$ cat config.mk
export PLATFORM = asap7
export DESIGN_NAME = serial_subtractor_4bit
export DESIGN_NICKNAME = d
export VERILOG_FILES = /design/src/rtl/serial_subtractor_4bit.sv
export SDC_FILE = /design/constraint.sdc
export NUM_CORES = 1
export LEC_CHECK = 0
export ABC_CLOCK_PERIOD_IN_PS = 365
export CAP_MARGIN = 20
export CORE_UTILIZATION = 61
export CORNER = WC
export CTS_CLUSTER_SIZE = 24
export DETAILED_ROUTE_END_ITERATION = 12
export DONT_BUFFER_PORTS = 1
export PLACE_DENSITY = 0.78
export SLEW_MARGIN = 25
export SYNTH_ARGS = -nofsm -noshare
export SYNTH_HDL_FRONTEND = slang
export SYNTH_SLANG_ARGS = --single-unit
$ cat constraint.sdc
# times in ps, capacitances in fF
create_clock -name clk -period 365 [get_ports clk]
set_input_delay 36.5 -clock clk [delete_from_list [all_inputs] [get_ports clk]]
set_output_delay 36.5 -clock clk [all_outputs]
set_load 3 [all_outputs]
$ cat src/rtl/serial_subtractor_4bit.sv
// serial_subtractor_4bit
// Bit-serial subtractor: diff = a - b - borrow_in, one bit per clock, LSB first.
// Operands are captured on the accepting edge. Bits are consumed from bit 0 of
// the operand shift registers, and result bits are shifted in from the top.
// busy, done, diff and borrow_out are all registered.

module serial_subtractor_4bit #(
    parameter int WIDTH = 4
) (
    input  logic             clk,
    input  logic             rst_n,
    input  logic             start,
    input  logic [WIDTH-1:0] a,
    input  logic [WIDTH-1:0] b,
    input  logic             borrow_in,
    output logic             busy,
    output logic             done,
    output logic [WIDTH-1:0] diff,
    output logic             borrow_out
);

    // Bit counter width. It must be able to hold the values 0..WIDTH-1 and is
    // never narrower than one bit.
    localparam int CW = (WIDTH > 2) ? $clog2(WIDTH) : 1;

    typedef enum logic [1:0] {
        IDLE = 2'd0,
        RUN  = 2'd1,
        DONE = 2'd2
    } state_t;

    state_t           state_r, state_s;
    logic [WIDTH-1:0] a_sh_r, a_sh_s;
    logic [WIDTH-1:0] b_sh_r, b_sh_s;
    logic [WIDTH-1:0] res_sh_r, res_sh_s;
    logic             br_r, br_s;
    logic [CW-1:0]    cnt_r, cnt_s;
    logic             busy_r, busy_s;
    logic             done_r, done_s;
    logic [WIDTH-1:0] diff_r, diff_s;
    logic             borrow_out_r, borrow_out_s;

    // Full-subtractor cell on the current LSBs.
    logic             d_s;
    logic             br_nx_s;

    assign d_s     = a_sh_r[0] ^ b_sh_r[0] ^ br_r;
    assign br_nx_s = (~a_sh_r[0] & b_sh_r[0]) | (~(a_sh_r[0] ^ b_sh_r[0]) & br_r);

    // Next-state, datapath and output decode; every target holds by default.
    always_comb begin
        state_s      = state_r;
        a_sh_s       = a_sh_r;
        b_sh_s       = b_sh_r;
        res_sh_s     = res_sh_r;
        br_s         = br_r;
        cnt_s        = cnt_r;
        busy_s       = 1'b0;
        done_s       = 1'b0;
        diff_s       = diff_r;
        borrow_out_s = borrow_out_r;

        case (state_r)
            IDLE: begin
                if (start) begin
                    a_sh_s   = a;
                    b_sh_s   = b;
                    br_s     = borrow_in;
                    res_sh_s = {WIDTH{1'b0}};
                    cnt_s    = {CW{1'b0}};
                    state_s  = RUN;
                    busy_s   = 1'b1;
                end else begin
                    state_s  = IDLE;
                end
            end
            RUN: begin
                a_sh_s   = {1'b0, a_sh_r[WIDTH-1:1]};
                b_sh_s   = {1'b0, b_sh_r[WIDTH-1:1]};
                res_sh_s = {d_s, res_sh_r[WIDTH-1:1]};
                br_s     = br_nx_s;
                if (cnt_r == CW'(WIDTH - 1)) begin
                    // The last bit is processed on this edge, so the result is
                    // published directly from the cell outputs.
                    diff_s       = {d_s, res_sh_r[WIDTH-1:1]};
                    borrow_out_s = br_nx_s;
                    cnt_s        = {CW{1'b0}};
                    state_s      = DONE;
                    done_s       = 1'b1;
                end else begin
                    cnt_s        = cnt_r + CW'(1);
                    busy_s       = 1'b1;
                end
            end
            DONE: begin
                state_s = IDLE;
            end
            default: begin
                state_s = IDLE;
            end
        endcase
    end

    // State, datapath and output registers. Reset aborts any operation.
    always_ff @(posedge clk or negedge rst_n) begin
        if (!rst_n) begin
            state_r      <= IDLE;
            a_sh_r       <= {WIDTH{1'b0}};
            b_sh_r       <= {WIDTH{1'b0}};
            res_sh_r     <= {WIDTH{1'b0}};
            br_r         <= 1'b0;
            cnt_r        <= {CW{1'b0}};
            busy_r       <= 1'b0;
            done_r       <= 1'b0;
            diff_r       <= {WIDTH{1'b0}};
            borrow_out_r <= 1'b0;
        end else begin
            state_r      <= state_s;
            a_sh_r       <= a_sh_s;
            b_sh_r       <= b_sh_s;
            res_sh_r     <= res_sh_s;
            br_r         <= br_s;
            cnt_r        <= cnt_s;
            busy_r       <= busy_s;
            done_r       <= done_s;
            diff_r       <= diff_s;
            borrow_out_r <= borrow_out_s;
        end
    end

    assign busy       = busy_r;
    assign done       = done_r;
    assign diff       = diff_r;
    assign borrow_out = borrow_out_r;

endmodule

==> PnR_summary.wiki, run 1 <==
{| class="wikitable"
! Metric !! Value
|-
| Outcome || completed
|-
| RSZ-0062 raised after global routing || false
|-
| Cell type with the largest total area after synthesis || DFFASRHQNx1
|-
| Relative slew margins || 61.72%
|-
| Reported max-cap violation count || 0
|-
| Global-route wire length before repair || between 400 and 500 µm
|-
| Crit path time final || 343.2 ps
|-
| Portion of the post-synthesis area used by sequential elements || between 50% and 60%
|-
| Area used by multi-input combinational logic || around 5.2 µm²
|-
| Maximum number of pins on one net before global-route repair || 20
|-
| Routed wire length per instance || 1.443 µm
|-
| Instance count after placement with tap cells included || 155
|-
| Pleak || about 140 nW
|-
| Power density over the cells || around 14000 mW/mm²
|-
| Avg Cell Area, Syn || roughly 0.16 µm²
|-
| Flip-flop and latch count after synthesis || 23
|-
| Data required time at the worst endpoint || 412 ps
|-
| Chip height || between 7 and 8 µm
|-
| Worst IR drop on VDD || 5.958 mV
|-
| Asr flop ratio synth || 100.0%
|-
| Synth cell types || 22
|-
| Layout cell share with drive strength beyond 1 || 21.01%
|-
| Area of the mapped netlist || ~16 µm²
|-
| Hold crit path type || in2async
|-
| Number of instances in the synthesized netlist || 103
|-
| Endpoint class of the critical path || flip-flop
|-
| Number of global-route vias before repair || 1036
|-
| Crit path DAT || 391 ps
|-
| Quantity of I/O buffers inserted on ports || 0
|-
| GRT Total Usage || approximately 6.8%
|-
| Antenna diodes || 0
|-
| Clock buffer depth || 2
|-
| Number of filler cells placed in the layout || 116
|-
| Nets || 152
|-
| Final WL || 251 µm
|-
| CTS sink cnt || 23
|-
| Sequential cell area || 8.719 µm²
|-
| Number of DRC markers in iteration 0 || 16
|-
| Buffer count from post-CTS setup fixing || 0
|-
| Kind of critical path || reg2reg
|-
| Placeable core area || ~25 µm²
|-
| HPWL after detailed placement || around 190 µm
|-
| Most common library cells after synthesis || INVx1, DFFASRHQNx1, AND3x1
|-
| Fmax || just under 3000 MHz
|-
| Synth top area share || between 50% and 60%
|-
| Initial cell density of the core || between 60% and 70%
|-
| Inserted Clock Buffers || 3
|-
| Clock transition time at the flip-flop clock pins of the worst setup and hold paths || about 59 ps
|-
| Post-detailed-route count of antenna-violating nets || 0
|-
| Number of cells upsized or downsized after cts || 0
|-
| Routability cong. || between 0.4 and 0.5
|-
| Die width || between 7 and 8 µm
|-
| Clock tree from TritonCTS || built
|-
| Type of element launching the critical path || flip-flop
|-
| Clock Skews || just under 7 ps
|-
| Most instantiated flip-flop cell in the synthesis netlist || DFFASRHQNx1
|-
| Total setup violations reported at the end of the flow || 0
|-
| Share of the clock period used by the worst path after layout || a little over nine tenths
|-
| Final TNS setup || 0 ps
|-
| Htree depth || 1
|-
| Initial DRT Pass Iterations || 2
|-
| Final standard cell count with taps included and fillers excluded || approximately 170
|-
| Final hold violation count || 0
|-
| Ranking of synthesized cells by area || DFFASRHQNx1, AOI221x1, INVx1, AND3x1, AOI21x1
|-
| Boundary Pins || 19
|-
| DR vias || slightly above 1000
|-
| Overall die area || 50.97 µm²
|-
| Site row count || 18
|-
| Slew Limit Fails || 0
|-
| Clock latency reported for the late side of the worst-skew pair || just over 70 ps
|-
| Most frequently used cell type in the post-synthesis netlist || INVx1
|-
| Remaining DRCs || 0
|-
| CP Max Fanout || 16
|-
| Vias per inst || 5.920
|-
| Total grt overflow || 0
|-
| Yosys warning count || 1
|-
| Layout overhead on the synthesized area || 17.74%
|-
| Slew at the pin closest to its max-slew limit || between 100 and 150 ps
|-
| CTS Root Buffer Type || BUFx2
|}
-- final cells by class --
type                       count  share of cell area, %
sequential                    23                  45.96
multi-input combinational     42                  27.36
timing repair buffer          19                  7.302
inverter                      27                  6.303
tap                           36                  5.534
tie                           23                  5.304
clock buffer                   4                  2.229
-- flip-flops by register name, summed over array words and instances (netlist names) --
name / flops
a_sh_r: 4
busy: 1
br_r: 1
diff: 4
done: 1
state_r: 2
borrow_out: 1
b_sh_r: 4
cnt_r: 2
res_sh_r: 3
-- layout by cell type, fill, tap and decap left out --
cell / n
NOR2x1: 1
OR4x1: 1
TIEHIx1: 23
AO221x1: 1
DFFASRHQNx1: 23
OAI21x1: 1
INVx2: 1
BUFx2: 22
AOI221x1: 7
AO21x1: 1
AND2x2: 2
BUFx10: 1
AND4x1: 5
OA21x2: 1
AND2x4: 1
INVx1: 26
FAx1: 1
AND3x1: 8
AO21x2: 1
AO32x1: 5
AOI21x1: 6
-- metal layers --
metal,wire length [µm],GRT usage (%)
M2,80,13.92
M3,128,13.96
M4,29,1.985
M5,14,3.466
M6,0,0
M7,0,0
-- timing repair --
| action | CTS | global route |
|---|---|---|
| hold buffers | 15 | 0 |
| endpoints found under the hold margin | 32 | 0 |
| setup endpoints to repair | 0 | 0 |
-- path summary, 6_finish.rpt --
check,from,end,slack (ps),cells after the start
min reg2reg,diff[2]$_DFFE_PN0P_,diff[2]$_DFFE_PN0P_,82,1
max,state_r[0]$_DFFE_PN0P_,b_sh_r[3]$_DFFE_PN0P_,22,5
min in group clk,a[3],a_sh_r[3]$_DFFE_PN0P_,14,3
max in group asynchronous,rst_n,diff[2]$_DFFE_PN0P_,250,4
min,rst_n,a_sh_r[0]$_DFFE_PN0P_,14,3
max reg2reg,state_r[0]$_DFFE_PN0P_,b_sh_r[3]$_DFFE_PN0P_,22,5
-- cells by family (layout without fill, tap and decap cells) --
kind of cell | Yosys count | in the layout | share of synthesized area, %
simple gates | 18 | 18 | 10.68
compound gates | 23 | 23 | 20.27
buf+inv | 37 | 50 | 13.39
fa+ha+maj | 1 | 1 | 1.267
other cells | 1 | 23 | 0.2715
flops | 23 | 23 | 54.12
-- through the flow --
step                      cell area, µm²  total power, mW  setup slack, ps  hold WS, ps  util (%)
after floorplan                    17.07           0.2310            64.36        8.252         -
after global placement             17.45           0.2277            57.98        8.889     70.74
after detailed placement           17.45           0.2309            50.24        8.898     70.74
after CTS                          18.97           0.2662            23.95        13.75     76.89
after global routing               18.97           0.2755            11.34        9.868     76.89
final                              18.97           0.2660            21.77        13.50     76.89
-- critical path, cell delays in order (launching register included) --
cell and delay (ps):
DFFASRHQNx1 110, INVx2 30, OAI21x1 22, BUFx2 70
AO32x1 58, BUFx2 28
-- power breakdown --
part	internal, mW	total, mW	switching, mW
logic	0.0476	0.115	0.0669
clock network	0.0157	0.0330	0.0173
registers	0.0981	0.118	0.0203
No activity file was read; power rests on OpenSTA's default activity.
==> run 2: changes to the inputs <==
--- a/config.mk
+++ b/config.mk
@@ -13,7 +13,7 @@
 export DETAILED_ROUTE_END_ITERATION = 12
 export DONT_BUFFER_PORTS = 1
 export PLACE_DENSITY = 0.78
-export SLEW_MARGIN = 25
+export SETUP_SLACK_MARGIN = 30.0
 export SYNTH_ARGS = -nofsm -noshare
 export SYNTH_HDL_FRONTEND = slang
 export SYNTH_SLANG_ARGS = --single-unit
==> run 2 against run 1 <==
Net effect: first-iteration DRC count is 69% higher; final cell count is the same; die area stayed put; critical path type unchanged; largest cell class unchanged.
==> PnR_summary.wiki, run 2 (synthesized netlist as in run 1, its figures left out) <==
{| class="wikitable"
! Metric !! Value
|-
| Most frequent cells in the layout || INVx1, DFFASRHQNx1, TIEHIx1
|-
| Boundary Pins || 19
|-
| Total setup violations reported at the end of the flow || 0
|-
| Remaining DRCs || 0
|-
| Worst IR drop on VDD || approximately 6.0 mV
|-
| Cell with the largest stage delay on the worst path || DFFASRHQNx1
|-
| Relative slew margins || 61.71%
|-
| Hold crit path type || in2reg
|-
| HPWL after detailed placement || around 190 µm
|-
| Routed wire length per instance || approximately 1.5 µm
|-
| Pleak || 141.6 nW
|-
| Number of global-route vias before repair || approximately 1000
|-
| Layout overhead on the synthesized area || 17.74%
|-
| Data required time at the worst endpoint || between 400 and 500 ps
|-
| GRT Total Usage || under 10%
|-
| Clock latency reported for the late side of the worst-skew pair || 72 ps
|-
| Post-detailed-route count of antenna-violating nets || 0
|-
| Layout cell share with drive strength beyond 1 || 21.01%
|-
| Number of filler cells placed in the layout || between 100 and 150
|-
| Endpoint class of the critical path || flip-flop
|-
| Sequential cell area || roughly 8.7 µm²
|-
| Htree depth || 1
|-
| Initial cell density of the core || between 60% and 70%
|-
| Chip height || 7.139 µm
|-
| CTS Root Buffer Type || BUFx2
|-
| Power density over the cells || roughly 14000 mW/mm²
|-
| Final WL || around 260 µm
|-
| Clock tree from TritonCTS || built
|-
| Net switching share of the total power || roughly 39%
|-
| Clock buffer depth || 2
|-
| Area used by multi-input combinational logic || around 5.2 µm²
|-
| Buffer count from post-CTS setup fixing || 0
|-
| Antenna diodes || 0
|-
| Share of the clock period used by the worst path after layout || 87.33%
|-
| Global-route wire length before repair || 448 µm
|-
| Clock transition time at the flip-flop clock pins of the worst setup and hold paths || 60 ps
|-
| Vias per inst || a little under 6
|-
| Slew Limit Fails || 0
|-
| Final hold violation count || 0
|-
| Finished Cell Area || roughly 19 µm²
|-
| Cell Int Power || around 0.16 mW
|-
| Slew at the pin closest to its max-slew limit || around 120 ps
|-
| Crit path time final || 318.8 ps
|-
| Combinational share of power || between 40 and 50%
|-
| Cell-by-cell listing of the critical path || INVx2 > OAI21x1 > BUFx2 > AO221x1
|-
| Type of element launching the critical path || flip-flop
|-
| CP Max Fanout || 16
|-
| Nets || between 150 and 200
|-
| Sequential Power Share || ~45%
|-
| Post-placement cell area || ~17 µm²
|-
| Post-placement worst setup slack || around 50 ps
|-
| Placeable core area || roughly 25 µm²
|-
| DR vias || 1036
|-
| Number of buffers and inverters on the critical path || 2
|-
| Kind of critical path || reg2reg
|-
| Delay contributed by the slowest stage of the critical path || 110 ps
|-
| Maximum number of pins on one net before global-route repair || 20
|-
| Total grt overflow || 0
|-
| CTS sink cnt || 23
|-
| Crit path DAT || roughly 370 ps
|-
| Quantity of I/O buffers inserted on ports || 0
|-
| Fmax || around 3100 MHz
|-
| Initial DRT Pass Iterations || 2
|-
| Clock share of power || 12.5%
|-
| Site row count || 18
|-
| Reported max-cap violation count || 0
|-
| Final TNS setup || 0 ps
|-
| Net switching power || around 0.10 mW
|-
| RSZ-0062 raised after global routing || false
|-
| Outcome || completed
|-
| Overall die area || ~50 µm²
|-
| Inserted Clock Buffers || 3
|-
| Number of DRC markers in iteration 0 || 27
|-
| Die width || 7.139 µm
|-
| Most common library cell in the layout ignoring fill and taps || INVx1
|-
| Worst Slack Setup Final || 46.25 ps
|-
| Register-to-register path setup slack || around 46 ps
|-
| Clock Skews || around 7 ps
|-
| Top Family by Delay on Critical Path || flip-flops
|-
| Routability cong. || ~0.48
|}
[run 2: cell counts in the layout (fill, tap and decap cells not counted)]
No cell type changed its count.
[run 2: repair_timing]
item	in CTS	in global routing
setup endpoints to repair	0	0
hold buffers	15	0
gates resized for setup	0	0
hold endpoints to repair	32	0
[run 2: through the flow]
stage,hold slack (ps),power (mW),instances,utilization (%)
after floorplan,8.252,0.2310,125,-
after detailed placement,8.898,0.2309,155,70.74
after CTS,10.76,0.2652,174,76.89
after global routing,8.467,0.2745,174,76.89
final,10.43,0.2648,174,76.89
after global placement,8.889,0.2277,155,70.74
[run 2: layer usage]
layer | GRT usage [%] | vias up | routed length, µm
M3 | 14.34 | 71 | 131
M5 | 3.466 | 0 | 14
M2 | 13.77 | 565 | 80
M6 | 0 | 0 | 0
M7 | 0 | - | 0
M1 | - | 384 | -
M4 | 2.068 | 16 | 29
[run 2: final timing paths]
| kind | endpoint | depth (start not counted) | start |
|---|---|---|---|
| worst max-delay path | cnt_r[1]$_DFFE_PN0P_ | 4 | state_r[0]$_DFFE_PN0P_ |
| worst min-delay path | b_sh_r[3]$_DFFE_PN0P_ | 2 | start |
| worst max register to register | cnt_r[1]$_DFFE_PN0P_ | 4 | state_r[0]$_DFFE_PN0P_ |
| worst min register to register | diff[2]$_DFFE_PN0P_ | 1 | diff[2]$_DFFE_PN0P_ |
| max in group asynchronous | diff[2]$_DFFE_PN0P_ | 4 | rst_n |
| min in group asynchronous | a_sh_r[0]$_DFFE_PN0P_ | 3 | rst_n |
[run 2: final cells by class]
class / count / area share [%]
Tie cell: 23 / 5.304
Multi-Input combinational cell: 42 / 27.36
Timing Repair Buffer: 19 / 7.302
Inverter: 27 / 6.303
Tap cell: 36 / 5.534
Sequential cell: 23 / 45.96
Clock buffer: 4 / 2.229
[run 2: power groups by stage]
stage / logic, mW / clock network (mW) / registers [mW]
after floorplan: 0.114 / 0 / 0.117
after global placement: 0.108 / 0 / 0.120
after detailed placement: 0.110 / 0 / 0.120
after CTS: 0.114 / 0.0330 / 0.119
after global routing: 0.119 / 0.0350 / 0.120
final: 0.113 / 0.0330 / 0.118
